**config.mk**
```make
export PLATFORM = ihp-sg13g2
export DESIGN_NAME = axil_mem_master_flat
export DESIGN_NICKNAME = d
export VERILOG_FILES = /design/src/rtl/axil_mem_master_if.sv /design/src/rtl/axil_mem_master.sv /design/src/flat_wrapper.sv
export SDC_FILE = /design/constraint.sdc
export NUM_CORES = 1
export LEC_CHECK = 0
export BUFFER_PORTS_ARGS = -buffer_cell sg13g2_buf_2
export CORE_ASPECT_RATIO = 1.5
export CORE_MARGIN = 25
export CORE_UTILIZATION = 44
export DETAILED_ROUTE_END_ITERATION = 8
export HOLD_SLACK_MARGIN = 0.03
export PLACE_DENSITY = 0.79
export SYNTH_ARGS = -nofsm -noshare
export SYNTH_HDL_FRONTEND = slang
export SYNTH_SLANG_ARGS = --single-unit
```
**constraint.sdc**
```tcl
create_clock -name clk -period 0.9 [get_ports clk]
set_input_delay 0.18 -clock clk [delete_from_list [all_inputs] [get_ports clk]]
set_output_delay 0.18 -clock clk [all_outputs]
set_load 0.05 [all_outputs]
```
**src/rtl/axil_mem_master_if.sv**
```systemverilog
// rtl/axil_mem_master_if.sv - request/response channel plus AXI4-Lite master bus for axil_mem_master
interface axil_mem_master_if #(
  parameter int DATA_WIDTH = 32,
  parameter int ADDR_WIDTH = 16,
  parameter int STRB_WIDTH = DATA_WIDTH / 8
);
  logic                  req_valid;
  logic                  req_ready;
  logic                  req_we;
  logic [ADDR_WIDTH-1:0] req_addr;
  logic [DATA_WIDTH-1:0] req_wdata;
  logic [STRB_WIDTH-1:0] req_wstrb;

  logic                  resp_valid;
  logic                  resp_ready;
  logic [DATA_WIDTH-1:0] resp_rdata;
  logic                  resp_err;

  logic [ADDR_WIDTH-1:0] m_axil_awaddr;
  logic [2:0]            m_axil_awprot;
  logic                  m_axil_awvalid;
  logic                  m_axil_awready;
  logic [DATA_WIDTH-1:0] m_axil_wdata;
  logic [STRB_WIDTH-1:0] m_axil_wstrb;
  logic                  m_axil_wvalid;
  logic                  m_axil_wready;
  logic [1:0]            m_axil_bresp;
  logic                  m_axil_bvalid;
  logic                  m_axil_bready;
  logic [ADDR_WIDTH-1:0] m_axil_araddr;
  logic [2:0]            m_axil_arprot;
  logic                  m_axil_arvalid;
  logic                  m_axil_arready;
  logic [DATA_WIDTH-1:0] m_axil_rdata;
  logic [1:0]            m_axil_rresp;
  logic                  m_axil_rvalid;
  logic                  m_axil_rready;

  // master: the bridge itself; slave: requester plus AXI4-Lite target
  modport master (
    input  req_valid, req_we, req_addr, req_wdata, req_wstrb, resp_ready,
    output req_ready, resp_valid, resp_rdata, resp_err,
    output m_axil_awaddr, m_axil_awprot, m_axil_awvalid, input m_axil_awready,
    output m_axil_wdata, m_axil_wstrb, m_axil_wvalid, input m_axil_wready,
    input  m_axil_bresp, m_axil_bvalid, output m_axil_bready,
    output m_axil_araddr, m_axil_arprot, m_axil_arvalid, input m_axil_arready,
    input  m_axil_rdata, m_axil_rresp, m_axil_rvalid, output m_axil_rready
  );

  modport slave (
    output req_valid, req_we, req_addr, req_wdata, req_wstrb, resp_ready,
    input  req_ready, resp_valid, resp_rdata, resp_err,
    input  m_axil_awaddr, m_axil_awprot, m_axil_awvalid, output m_axil_awready,
    input  m_axil_wdata, m_axil_wstrb, m_axil_wvalid, output m_axil_wready,
    output m_axil_bresp, m_axil_bvalid, input m_axil_bready,
    input  m_axil_araddr, m_axil_arprot, m_axil_arvalid, output m_axil_arready,
    output m_axil_rdata, m_axil_rresp, m_axil_rvalid, input m_axil_rready
  );
endinterface

```
**src/rtl/axil_mem_master.sv**
```systemverilog
// rtl/axil_mem_master.sv - single-outstanding request-to-AXI4-Lite master bridge
module axil_mem_master #(
  parameter int DATA_WIDTH = 32,
  parameter int ADDR_WIDTH = 16,
  parameter int STRB_WIDTH = DATA_WIDTH / 8
) (
  input  logic              clk,
  input  logic              rst,
  axil_mem_master_if.master bus
);
  typedef enum logic [2:0] {
    IDLE       = 3'd0,
    WRITE      = 3'd1,
    WRITE_RESP = 3'd2,
    READ_ADDR  = 3'd3,
    READ_DATA  = 3'd4,
    RESP       = 3'd5
  } state_t;

  state_t                state;
  logic [ADDR_WIDTH-1:0] addr_q;
  logic [DATA_WIDTH-1:0] wdata_q;
  logic [STRB_WIDTH-1:0] wstrb_q;
  logic                  req_ready;
  logic                  awvalid;
  logic                  wvalid;
  logic                  bready;
  logic                  arvalid;
  logic                  rready;
  logic                  resp_valid;
  logic                  resp_err;
  logic [DATA_WIDTH-1:0] resp_rdata;

  // Only bit 1 of a response code distinguishes SLVERR/DECERR from OKAY/EXOKAY.
  logic unused_resp_lsbs;
  assign unused_resp_lsbs = bus.m_axil_bresp[0] ^ bus.m_axil_rresp[0];

  always_ff @(posedge clk) begin
    if (rst) begin
      state      <= IDLE;
      req_ready  <= 1'b0;
      awvalid    <= 1'b0;
      wvalid     <= 1'b0;
      bready     <= 1'b0;
      arvalid    <= 1'b0;
      rready     <= 1'b0;
      resp_valid <= 1'b0;
      resp_err   <= 1'b0;
      resp_rdata <= '0;
      addr_q     <= '0;
      wdata_q    <= '0;
      wstrb_q    <= '0;
    end else begin
      case (state)
        IDLE: begin
          req_ready <= 1'b1;
          if (req_ready && bus.req_valid) begin
            req_ready <= 1'b0;
            addr_q    <= bus.req_addr;
            wdata_q   <= bus.req_wdata;
            wstrb_q   <= bus.req_wstrb;
            if (bus.req_we) begin
              state   <= WRITE;
              awvalid <= 1'b1;
              wvalid  <= 1'b1;
            end else begin
              state   <= READ_ADDR;
              arvalid <= 1'b1;
            end
          end
        end
        WRITE: begin
          // A channel whose valid is already low has completed its handshake.
          if (awvalid && bus.m_axil_awready) awvalid <= 1'b0;
          if (wvalid && bus.m_axil_wready) wvalid <= 1'b0;
          if ((!awvalid || bus.m_axil_awready) && (!wvalid || bus.m_axil_wready)) begin
            state  <= WRITE_RESP;
            bready <= 1'b1;
          end
        end
        WRITE_RESP: begin
          if (bus.m_axil_bvalid) begin
            state      <= RESP;
            bready     <= 1'b0;
            resp_err   <= bus.m_axil_bresp[1];
            resp_rdata <= '0;
            resp_valid <= 1'b1;
          end
        end
        READ_ADDR: begin
          if (bus.m_axil_arready) begin
            state   <= READ_DATA;
            arvalid <= 1'b0;
            rready  <= 1'b1;
          end
        end
        READ_DATA: begin
          if (bus.m_axil_rvalid) begin
            state      <= RESP;
            rready     <= 1'b0;
            resp_err   <= bus.m_axil_rresp[1];
            resp_rdata <= bus.m_axil_rdata;
            resp_valid <= 1'b1;
          end
        end
        RESP: begin
          if (bus.resp_ready) begin
            state      <= IDLE;
            resp_valid <= 1'b0;
            req_ready  <= 1'b1;
          end
        end
        default: begin
          state <= IDLE;
        end
      endcase
    end
  end

  assign bus.req_ready      = req_ready;
  assign bus.resp_valid     = resp_valid;
  assign bus.resp_rdata     = resp_rdata;
  assign bus.resp_err       = resp_err;

  assign bus.m_axil_awaddr  = addr_q;
  assign bus.m_axil_awprot  = 3'b000;
  assign bus.m_axil_awvalid = awvalid;
  assign bus.m_axil_wdata   = wdata_q;
  assign bus.m_axil_wstrb   = wstrb_q;
  assign bus.m_axil_wvalid  = wvalid;
  assign bus.m_axil_bready  = bready;
  assign bus.m_axil_araddr  = addr_q;
  assign bus.m_axil_arprot  = 3'b000;
  assign bus.m_axil_arvalid = arvalid;
  assign bus.m_axil_rready  = rready;
endmodule
```
**src/flat_wrapper.sv**
```systemverilog
// flat-port wrapper written by rule: the top's interface ports become plain ports
module axil_mem_master_flat 
#(
  parameter int DATA_WIDTH = 32,
  parameter int ADDR_WIDTH = 16,
  parameter int STRB_WIDTH = DATA_WIDTH / 8
)
  (clk, rst, bus_req_valid, bus_req_we, bus_req_addr, bus_req_wdata, bus_req_wstrb, bus_resp_ready, bus_req_ready, bus_resp_valid, bus_resp_rdata, bus_resp_err, bus_m_axil_awaddr, bus_m_axil_awprot, bus_m_axil_awvalid, bus_m_axil_awready, bus_m_axil_wdata, bus_m_axil_wstrb, bus_m_axil_wvalid, bus_m_axil_wready, bus_m_axil_bresp, bus_m_axil_bvalid, bus_m_axil_bready, bus_m_axil_araddr, bus_m_axil_arprot, bus_m_axil_arvalid, bus_m_axil_arready, bus_m_axil_rdata, bus_m_axil_rresp, bus_m_axil_rvalid, bus_m_axil_rready);
  axil_mem_master_if #(.DATA_WIDTH(DATA_WIDTH), .ADDR_WIDTH(ADDR_WIDTH), .STRB_WIDTH(STRB_WIDTH)) bus_i ();
  input  logic clk;
  input  logic rst;
  input wire logic [$bits(bus_i.req_valid)-1:0] bus_req_valid;
  input wire logic [$bits(bus_i.req_we)-1:0] bus_req_we;
  input wire logic [$bits(bus_i.req_addr)-1:0] bus_req_addr;
  input wire logic [$bits(bus_i.req_wdata)-1:0] bus_req_wdata;
  input wire logic [$bits(bus_i.req_wstrb)-1:0] bus_req_wstrb;
  input wire logic [$bits(bus_i.resp_ready)-1:0] bus_resp_ready;
  output wire logic [$bits(bus_i.req_ready)-1:0] bus_req_ready;
  output wire logic [$bits(bus_i.resp_valid)-1:0] bus_resp_valid;
  output wire logic [$bits(bus_i.resp_rdata)-1:0] bus_resp_rdata;
  output wire logic [$bits(bus_i.resp_err)-1:0] bus_resp_err;
  output wire logic [$bits(bus_i.m_axil_awaddr)-1:0] bus_m_axil_awaddr;
  output wire logic [$bits(bus_i.m_axil_awprot)-1:0] bus_m_axil_awprot;
  output wire logic [$bits(bus_i.m_axil_awvalid)-1:0] bus_m_axil_awvalid;
  input wire logic [$bits(bus_i.m_axil_awready)-1:0] bus_m_axil_awready;
  output wire logic [$bits(bus_i.m_axil_wdata)-1:0] bus_m_axil_wdata;
  output wire logic [$bits(bus_i.m_axil_wstrb)-1:0] bus_m_axil_wstrb;
  output wire logic [$bits(bus_i.m_axil_wvalid)-1:0] bus_m_axil_wvalid;
  input wire logic [$bits(bus_i.m_axil_wready)-1:0] bus_m_axil_wready;
  input wire logic [$bits(bus_i.m_axil_bresp)-1:0] bus_m_axil_bresp;
  input wire logic [$bits(bus_i.m_axil_bvalid)-1:0] bus_m_axil_bvalid;
  output wire logic [$bits(bus_i.m_axil_bready)-1:0] bus_m_axil_bready;
  output wire logic [$bits(bus_i.m_axil_araddr)-1:0] bus_m_axil_araddr;
  output wire logic [$bits(bus_i.m_axil_arprot)-1:0] bus_m_axil_arprot;
  output wire logic [$bits(bus_i.m_axil_arvalid)-1:0] bus_m_axil_arvalid;
  input wire logic [$bits(bus_i.m_axil_arready)-1:0] bus_m_axil_arready;
  input wire logic [$bits(bus_i.m_axil_rdata)-1:0] bus_m_axil_rdata;
  input wire logic [$bits(bus_i.m_axil_rresp)-1:0] bus_m_axil_rresp;
  input wire logic [$bits(bus_i.m_axil_rvalid)-1:0] bus_m_axil_rvalid;
  output wire logic [$bits(bus_i.m_axil_rready)-1:0] bus_m_axil_rready;
  assign bus_i.req_valid = bus_req_valid;
  assign bus_i.req_we = bus_req_we;
  assign bus_i.req_addr = bus_req_addr;
  assign bus_i.req_wdata = bus_req_wdata;
  assign bus_i.req_wstrb = bus_req_wstrb;
  assign bus_i.resp_ready = bus_resp_ready;
  assign bus_req_ready = bus_i.req_ready;
  assign bus_resp_valid = bus_i.resp_valid;
  assign bus_resp_rdata = bus_i.resp_rdata;
  assign bus_resp_err = bus_i.resp_err;
  assign bus_m_axil_awaddr = bus_i.m_axil_awaddr;
  assign bus_m_axil_awprot = bus_i.m_axil_awprot;
  assign bus_m_axil_awvalid = bus_i.m_axil_awvalid;
  assign bus_i.m_axil_awready = bus_m_axil_awready;
  assign bus_m_axil_wdata = bus_i.m_axil_wdata;
  assign bus_m_axil_wstrb = bus_i.m_axil_wstrb;
  assign bus_m_axil_wvalid = bus_i.m_axil_wvalid;
  assign bus_i.m_axil_wready = bus_m_axil_wready;
  assign bus_i.m_axil_bresp = bus_m_axil_bresp;
  assign bus_i.m_axil_bvalid = bus_m_axil_bvalid;
  assign bus_m_axil_bready = bus_i.m_axil_bready;
  assign bus_m_axil_araddr = bus_i.m_axil_araddr;
  assign bus_m_axil_arprot = bus_i.m_axil_arprot;
  assign bus_m_axil_arvalid = bus_i.m_axil_arvalid;
  assign bus_i.m_axil_arready = bus_m_axil_arready;
  assign bus_i.m_axil_rdata = bus_m_axil_rdata;
  assign bus_i.m_axil_rresp = bus_m_axil_rresp;
  assign bus_i.m_axil_rvalid = bus_m_axil_rvalid;
  assign bus_m_axil_rready = bus_i.m_axil_rready;
  axil_mem_master #(.DATA_WIDTH(DATA_WIDTH), .ADDR_WIDTH(ADDR_WIDTH), .STRB_WIDTH(STRB_WIDTH)) u_core (.clk(clk), .rst(rst), .bus(bus_i));
endmodule
```
==> impl_metrics.yaml, run 1 <==
floorplanning:
  die_x_um: 158
  initial_core_util: 0.451
  rows: 42
  ios: 212
  dieHeight_um: 212
  die_area_mm2: 0.0335
  nWellTaps: 0
  core_mm2: 0.0171
timing:
  max_freq_mhz: 957
  finalCritPeriodShare: 1.16
  drv_slew: 0
  slew_headroom: 0.897
  drv_fanout: 1
  setup_viol: 88
  worst_slack_ps: -145
  fin_worst_skew_ps: 3.65
  finalHoldViolCount: 0
  worst_pin_slew_ps: 257
  rsz0062_at_grt: "true"
  timing.final.crit_period_ps: 1040
synth:
  synth_compound_area_frac: 0.134
  synth.area.mux_share: 0.00236
  ys_ff_latch: 95
  synth-simple-area-share: 0.184
  synth-xor-area-share: 0
  synth_cell_type_count: 29
  synth_comb_area_leader: "simple AND/OR/NAND/NOR gates"
  syn_avg_cell_area_um2: 17.3
  synth_top_flop_cell: "dfrbpq_1"
  synth_common_cells: "nand2_1, dfrbpq_1, a21oi_1"
  synth_area_leaders: "dfrbpq_1, nand2_1, a21oi_1"
  ys.warnings.count: 1
  ys_seq_area_frac: 0.605
  synth.top_cell.area_share: 0.605
  synth_cells: 444
  synth_area_mm2: 0.00770
  synth_area_leader_cell: "dfrbpq_1"
  yosysMostFrequentCell: "nand2_1"
setup_path:
  worst-endpoint-required_ps: 1050
  critPathKind: "flip-flop to flip-flop"
  crit_start: "u_core.state[1]"
  end_kind: "flip-flop"
  max_stage_delay_ps: 190
  arrival_ps: 1200
  path_cells: "buf_8 -> nand2b_2 -> nor3_2 -> buf_8 -> buf_2 -> a22oi_1 -> nor2_1"
  critPathLaunchType: "flip-flop"
  r2r_start: "u_core.state[1]"
  cpMaxStageDelayCell: "dfrbpq_2"
  path_common_cell: "buf_8"
  path_max_fanout: 7
route:
  antenna_left: 0
  drc: 0
  vias_per_cell: 5.29
  first_iter_violations: 244
  dr.pass1.iters: 4
  postRouteWirelength_um: 25500
  dr_total_vias: 4364
  wl_per_cell_um: 30.9
power:
  p_per_area_mw_per_mm2: 1190
  ir_drop_v: 0.0192
  leakage_uw: 0.368
  p_total_uw: 16200
finish:
  drive_gt1_frac: 0.556
  num-nets-final: 910
  register_area_mm2: 0.00466
  fillCellCount: 610
  post-route-util: 0.797
  multi_input_area_mm2: 0.00317
  area_delta_synth_final_pct: 76.6
  antenna_cells: 0
clock_tree:
  cts_buffers: 17
  clockBufferDepth: 2
  cts_root_buf: "buf_8"
  htree_levels: 4
  insertion_delay_ps: 290
  clk_pin_slew_ps: 30
  tritoncts: "built"
  cts_num_sinks: 95
run:
  maxCapViolations: 0
grt:
  track_usage: 0.0940
  grt_max_degree: 17
  first_global_vias: 4406
  antenna_found_initial: 0
  grt_pass1_wl_um: 34000
  grt_overflow: 0
min_path:
  hold_class: "input pin to flip-flop"
  worstHoldStart: "bus_req_wdata[12]"
status:
  outcome: "finished with violations"
  violations: "max-fanout violations, negative setup slack"
placement:
  io_buffers: 203
  gp_congestion: 0.602
  hpwl_um: 17600
-- flip-flops by register name (all words and copies together), names as in the netlist --
signal	count
u_core.bus.resp_err	1
u_core.bus.m_axil_wdata	32
u_core.bus.resp_rdata	32
u_core.bus.m_axil_arvalid	1
u_core.bus.m_axil_araddr	16
u_core.bus.m_axil_wvalid	1
u_core.state	3
u_core.bus.m_axil_rready	1
u_core.bus.m_axil_bready	1
u_core.bus.resp_valid	1
u_core.bus.m_axil_awvalid	1
u_core.bus.req_ready	1
u_core.bus.m_axil_wstrb	4
-- timing repair --
| action | in CTS | in global routing |
|---|---|---|
| resized for setup | 178 | 89 |
| setup endpoints to repair | 92 | 104 |
| pin swaps | 101 | 49 |
| setup buffers | 20 | 4 |
| gates cloned | 0 | 0 |
| hold buffers | 0 | 1 |
| hold endpoints to repair | 0 | 1 |
-- power breakdown --
part	internal (µW)	switching (µW)
Combinational	2670	2660
Clock	2840	1330
Sequential	6400	262
-- cell families after synthesis --
kind of cell           count (synthesis)
AND/OR/NAND/NOR                      180
AO/OA/AOI/OAI                        104
other                                  2
buffers and inverters                 62
flip-flops                            95
multiplexers                           1
-- cell usage in the layout (no fill, tap or decap), types with 5 or more instances in the layout --
| master | netlist | layout |
|---|---|---|
| buf_2 | 8 | 204 |
| nand2_2 | 0 | 98 |
| tiehi | 1 | 95 |
| dfrbpq_1 | 95 | 90 |
| a21oi_2 | 0 | 53 |
| buf_1 | 39 | 47 |
| buf_16 | 0 | 40 |
| nor2_1 | 38 | 37 |
| buf_8 | 5 | 35 |
| a22oi_1 | 33 | 33 |
| nand2_1 | 108 | 10 |
| buf_4 | 4 | 10 |
| inv_1 | 6 | 7 |
| a21oi_1 | 59 | 6 |
| tielo | 1 | 6 |
| nor3_2 | 1 | 5 |
| nand3b_1 | 5 | 5 |
| o21ai_1 | 5 | 5 |
| dfrbpq_2 | 0 | 5 |
-- final timing paths --
path,to,slack [ps],cells past startpoint
setup reg to reg,u_core.bus.resp_rdata[29],-140,7
hold reg to reg,u_core.bus.m_axil_wdata[19],300,2
hold / removal,u_core.bus.m_axil_wdata[12],60,3
setup / recovery,u_core.bus.resp_rdata[29],-140,7
-- through the flow --
step / hold slack (ps) / cells / setup slack, ps / TNS [ps] / area (µm²)
final: 56.4 / 825 / -145 / -7020 / 13600
after global routing: 32.1 / 825 / -191 / -12030 / 13600
after CTS: 34.1 / 821 / -90.6 / -4520 / 12900
after detailed placement: 288 / 773 / -195 / -11950 / 10700
after global placement: 280 / 773 / -122 / -7700 / 10700
after floorplan: 286 / 543 / -75.9 / -2200 / 8510
-- final cells by class --
type / count / area share
clock buffer: 31 / 0.0626
timing repair buffer: 306 / 0.305
inverter: 6 / 0.00240
sequential: 95 / 0.343
multi-input combinational: 285 / 0.233
clock inverter: 1 / 0.000400
tie: 101 / 0.0539
-- layer usage --
layer,up-vias,global-route usage,routed length [µm]
Metal1,2193,-,-
Metal2,2035,0.248,14200
Metal3,136,0.138,10400
Metal4,0,0.000537,924
Metal5,-,0,0
-- critical path, delay by kind of cell, from the launching register on --
kind / cells / cell delay [ps]
AOI/OAI and AO/OA: 1 / 80
buffers and inverters: 3 / 290
and+or+nand+nor: 3 / 330
DFF: 1 / 190
Power figures use the tool's default switching activity.
==> run 2: changes to the inputs <==
- PLACE_DENSITY: 0.79 -> default
- PLACE_DENSITY_LB_ADDON: default -> 0.1
==> run 2 against run 1 <==
Compared with the run above:
- the run still ends with max-fanout violations, negative setup slack unresolved
- critical path depth is the same
- clock-buffer cell count is the same
- die area is the same
- power shrank 4.2%
- worst hold slack lost 1.9 ps
- wire length shrank 13%
- sequential share of layout area grew 1.6 points
- largest cell class unchanged
- largest power group unchanged
- highest routed layer unchanged
==> impl_metrics.yaml, run 2 (synthesis gave the netlist of run 1 again) <==
status:
  outcome: "finished with violations"
  violations: "max-fanout violations, negative setup slack"
route:
  antenna_left: 0
  dr_total_vias: 4091
  wl_per_cell_um: 27.2
  first_iter_violations: 187
  drc: 0
  postRouteWirelength_um: 22100
  dr.pass1.iters: 4
  vias_per_cell: 5.03
finish:
  num-nets-final: 898
  multi_input_area_mm2: 0.00311
  antenna_cells: 0
  register_area_mm2: 0.00466
  final_common_cell: "buf_2"
  stdcell_count: 813
  final_cell_mix: "buf_2, tiehi, dfrbpq_1, nand2_2, a21oi_2"
  post-route-util: 0.761
  drive_gt1_frac: 0.538
  area_delta_synth_final_pct: 68.8
  fillCellCount: 734
  final_area_mm2: 0.0130
power:
  seq_power_share: 0.427
  p_int_uw: 11500
  leakage_uw: 0.372
  ir_drop_v: 0.0234
  power.share.combinational: 0.305
  p_switching_uw: 4020
  p_clk_frac: 0.268
  switching_share: 0.259
  p_total_uw: 15500
  p_per_area_mw_per_mm2: 1190
clock_tree:
  clockBufferDepth: 2
  postCtsHoldBufs: 0
  insertion_delay_ps: 300
  htree_levels: 4
  cts_buffers: 17
  clk_pin_slew_ps: 30
  tritoncts: "built"
  cts_root_buf: "buf_8"
  cts_num_sinks: 95
grt:
  grt_max_degree: 17
  antenna_found_initial: 0
  grt_overflow: 0
  first_global_vias: 4240
  track_usage: 0.0849
  grt_pass1_wl_um: 30900
timing:
  timing.final.crit_period_ps: 1010
  drv_fanout: 1
  finalCritPeriodShare: 1.12
  drv_slew: 0
  setup_viol: 87
  rsz0062_at_grt: "true"
  finalHoldViolCount: 0
  fin_worst_skew_ps: 6.62
  worst_slack_ps: -109
  worst_pin_slew_ps: 259
  slew_headroom: 0.897
  max_freq_mhz: 992
placement:
  post_dp_cell_area_mm2: 0.0105
  gp_congestion: 0.568
  placed_cells: 767
  hpwl_um: 16700
  io_buffers: 203
setup_path:
  end_kind: "flip-flop"
  path_common_cell: "buf_8"
  cpMaxStageDelayCell: "dfrbpq_2"
  critPathLaunchType: "flip-flop"
  r2r_start: "u_core.state[1]"
  path_cells: "buf_8 -> nand2b_2 -> nor3_2 -> buf_8 -> buf_2 -> a22oi_1 -> nor2_1"
  worst-endpoint-required_ps: 1070
  arrival_ps: 1180
  crit_start: "u_core.state[1]"
  path_max_fanout: 8
  max_stage_delay_ps: 190
  critPathKind: "flip-flop to flip-flop"
floorplanning:
  rows: 42
  nWellTaps: 0
  die_x_um: 158
  dieHeight_um: 212
  ios: 212
  initial_core_util: 0.451
  core_mm2: 0.0171
  die_area_mm2: 0.0335
run:
  maxCapViolations: 0
min_path:
  worstHoldStart: "bus_req_addr[10]"
  hold_class: "input pin to flip-flop"
-- run 2: through the flow --
step	setup slack, ps	TNS [ps]	hold WS [ps]
after floorplan	-75.9	-2200	286
after global placement	-139	-7020	282
after detailed placement	-173	-8770	285
after CTS	-85.1	-3080	30.6
after global routing	-148	-8670	33.7
final	-109	-4510	54.4
-- run 2: final timing paths --
| kind | to | slack (ps) | cells past startpoint |
|---|---|---|---|
| setup reg to reg | u_core.bus.resp_rdata[2] | -110 | 7 |
| setup / recovery | u_core.bus.resp_rdata[2] | -110 | 7 |
| hold reg to reg | u_core.bus.resp_err | 290 | 2 |
| hold / removal | u_core.bus.m_axil_araddr[10] | 50 | 3 |
-- run 2: area by class of cell --
class,count,share of cell area
Multi-Input combinational cell,285,0.239
Tie cell,101,0.0564
Inverter,6,0.00265
Timing Repair Buffer,294,0.277
Clock buffer,31,0.0655
Clock inverter,1,0.000419
Sequential cell,95,0.359
-- run 2: repair_timing --
action	CTS	global route
cloned	0	0
pin swaps	98	63
gates resized for setup	159	76
setup buffers	13	7
setup endpoints to repair	92	100
-- run 2: power by group through the flow --
stage | sequential [µW] | combinational (µW) | clock, µW
after floorplan | 7300 | 1490 | 0
after global placement | 6610 | 3160 | 0
after detailed placement | 6620 | 3200 | 0
after CTS | 6600 | 4230 | 4200
after global routing | 6650 | 4980 | 4360
final | 6620 | 4730 | 4150
-- run 2: worst max-delay path, delay by kind of cell (launching register included) --
kind / cells / cell delay (ps)
flops: 1 / 190
compound gates: 1 / 80
simple gates: 3 / 300
buf+inv: 3 / 300
-- run 2: layer usage --
layer / global-route usage / wire length (µm)
Metal2: 0.227 / 12700
Metal3: 0.123 / 9080
Metal4: 0 / 292
Metal5: 0 / 0
==> run 3: changes to the inputs <==
- GPL_TIMING_DRIVEN: default -> 0
==> run 3 against run 2 <==
Compared with the run above:
- the run still ends with max-fanout violations, negative setup slack unresolved
- critical path depth up 1
- maximum frequency down 13%
- design area up 7.3%
- non-clock buffer count up 32
- cell count up 3.9%
- setup slack worse by 150 ps
- global-route usage up 0.84 points
- combinational power up 17%
- critical endpoint is now u_core.bus.resp_valid
- highest routed layer unchanged
==> impl_metrics.yaml, run 3 (synthesis gave the netlist of run 1 again) <==
status:
  outcome: "finished with violations"
  violations: "max-fanout violations, negative setup slack"
timing:
  drv_fanout: 1
  fin_worst_skew_ps: 12.8
  drv_slew: 0
  finalCritPeriodShare: 1.29
  slew_headroom: 0.894
  setup_viol: 95
  rsz0062_at_grt: "true"
  worst_slack_ps: -259
  max_freq_mhz: 863
  timing.setup.tns_ps: -16990
  worst_pin_slew_ps: 267
  timing.final.crit_period_ps: 1160
  finalHoldViolCount: 0
  fin_hold_ws_ps: 47.8
clock_tree:
  htree_levels: 4
  tritoncts: "built"
  cts_root_buf: "buf_8"
  cts_num_sinks: 95
  clockBufferDepth: 2
  cts_buffers: 17
  clk_pin_slew_ps: 30
  insertion_delay_ps: 310
grt:
  track_usage: 0.0933
  grt_pass1_wl_um: 33700
  antenna_found_initial: 0
  first_global_vias: 4366
  grt_max_degree: 17
  grt_overflow: 0
floorplanning:
  die_area_mm2: 0.0335
  ios: 212
  dieHeight_um: 212
  core_mm2: 0.0171
  die_x_um: 158
  nWellTaps: 0
  rows: 42
  initial_core_util: 0.451
placement:
  placed_cells: 776
  io_buffers: 202
  hpwl_um: 17800
  dp_slack_ps: -634
  gp_congestion: 0.570
finish:
  antenna_cells: 0
  final_common_cell: "buf_2"
  final_cell_mix: "buf_2, tiehi, dfrbpq_1, buf_1, nand2_2"
  area_delta_synth_final_pct: 81.1
  drive_gt1_frac: 0.497
  stdcell_count: 845
  fillCellCount: 626
  register_area_mm2: 0.00468
  num-nets-final: 930
  multi_input_area_mm2: 0.00299
route:
  dr_total_vias: 4364
  antenna_left: 0
  drc: 0
  wl_metal4_um: 533
  postRouteWirelength_um: 24900
  vias_per_cell: 5.16
  first_iter_violations: 290
  wl_per_cell_um: 29.5
  wl_metal2_um: 14800
  metal3_length_um: 9570
  dr.pass1.iters: 4
setup_path:
  critPathLaunchType: "flip-flop"
  worst-endpoint-required_ps: 1060
  arrival_ps: 1320
  end_kind: "flip-flop"
  critPathKind: "flip-flop to flip-flop"
  path_max_fanout: 8
  ff2ff_setup_slack_ps: -260
power:
  ir_drop_v: 0.0222
  p_total_uw: 16400
  p_per_area_mw_per_mm2: 1170
  leakage_uw: 0.354
min_path:
  hold_class: "input pin to flip-flop"
run:
  maxCapViolations: 0
run 3: worst paths after layout:
| path | startpoint | cells after the start | end |
|---|---|---|---|
| setup / recovery | u_core.state[1] | 8 | u_core.bus.resp_valid |
| hold / removal | bus_req_wdata[26] | 3 | u_core.bus.m_axil_wdata[26] |
| setup reg to reg | u_core.state[1] | 8 | u_core.bus.resp_valid |
| hold reg to reg | u_core.bus.m_axil_arvalid | 2 | u_core.bus.m_axil_arvalid |
run 3: cell type report:
cell class | count | share of cell area
tie | 101 | 0.0526
clock buffer | 31 | 0.0610
buffer | 56 | 0.0760
clock inverter | 1 | 0.000390
sequential | 95 | 0.335
multi-input combinational | 285 | 0.215
inverter | 6 | 0.00234
timing repair buffer | 270 | 0.258
run 3: layer usage:
| layer | global-route usage | part of all wire |
|---|---|---|
| Metal2 | 0.257 | 0.59 |
| Metal4 | 0.00134 | 0.021 |
| Metal5 | 0 | 0 |
| Metal3 | 0.128 | 0.38 |
run 3: worst max-delay path, cell delays in order, from the launching register on:
cell      delay, ps
dfrbpq_2        200
buf_8            80
buf_16           60
nand3b_1        100
a21o_1          170
buf_8           100
buf_16           80
buf_16           70
a221oi_1        160
run 3: power by group:
| group | internal, µW | total [µW] | switching, µW |
|---|---|---|---|
| sequential | 6410 | 6610 | 208 |
| clock | 2840 | 4190 | 1350 |
| combinational | 2880 | 5550 | 2670 |
| total | 12100 | 16400 | 4230 |
run 3: per-stage QoR:
| step | instance area (µm²) | util |
|---|---|---|
| final | 13900 | 0.817 |
| after global routing | 13900 | 0.817 |
| after CTS | 13500 | 0.793 |
| after detailed placement | 10600 | 0.619 |
| after global placement | 10300 | 0.606 |
| after floorplan | 8510 | - |
run 3: repair_timing:
action	CTS	global route
hold buffers	2	0
hold endpoints to repair	2	0
gates resized for setup	238	55
gates cloned	0	0
pin swaps	125	28
setup buffers	27	10
setup endpoints to repair	102	110
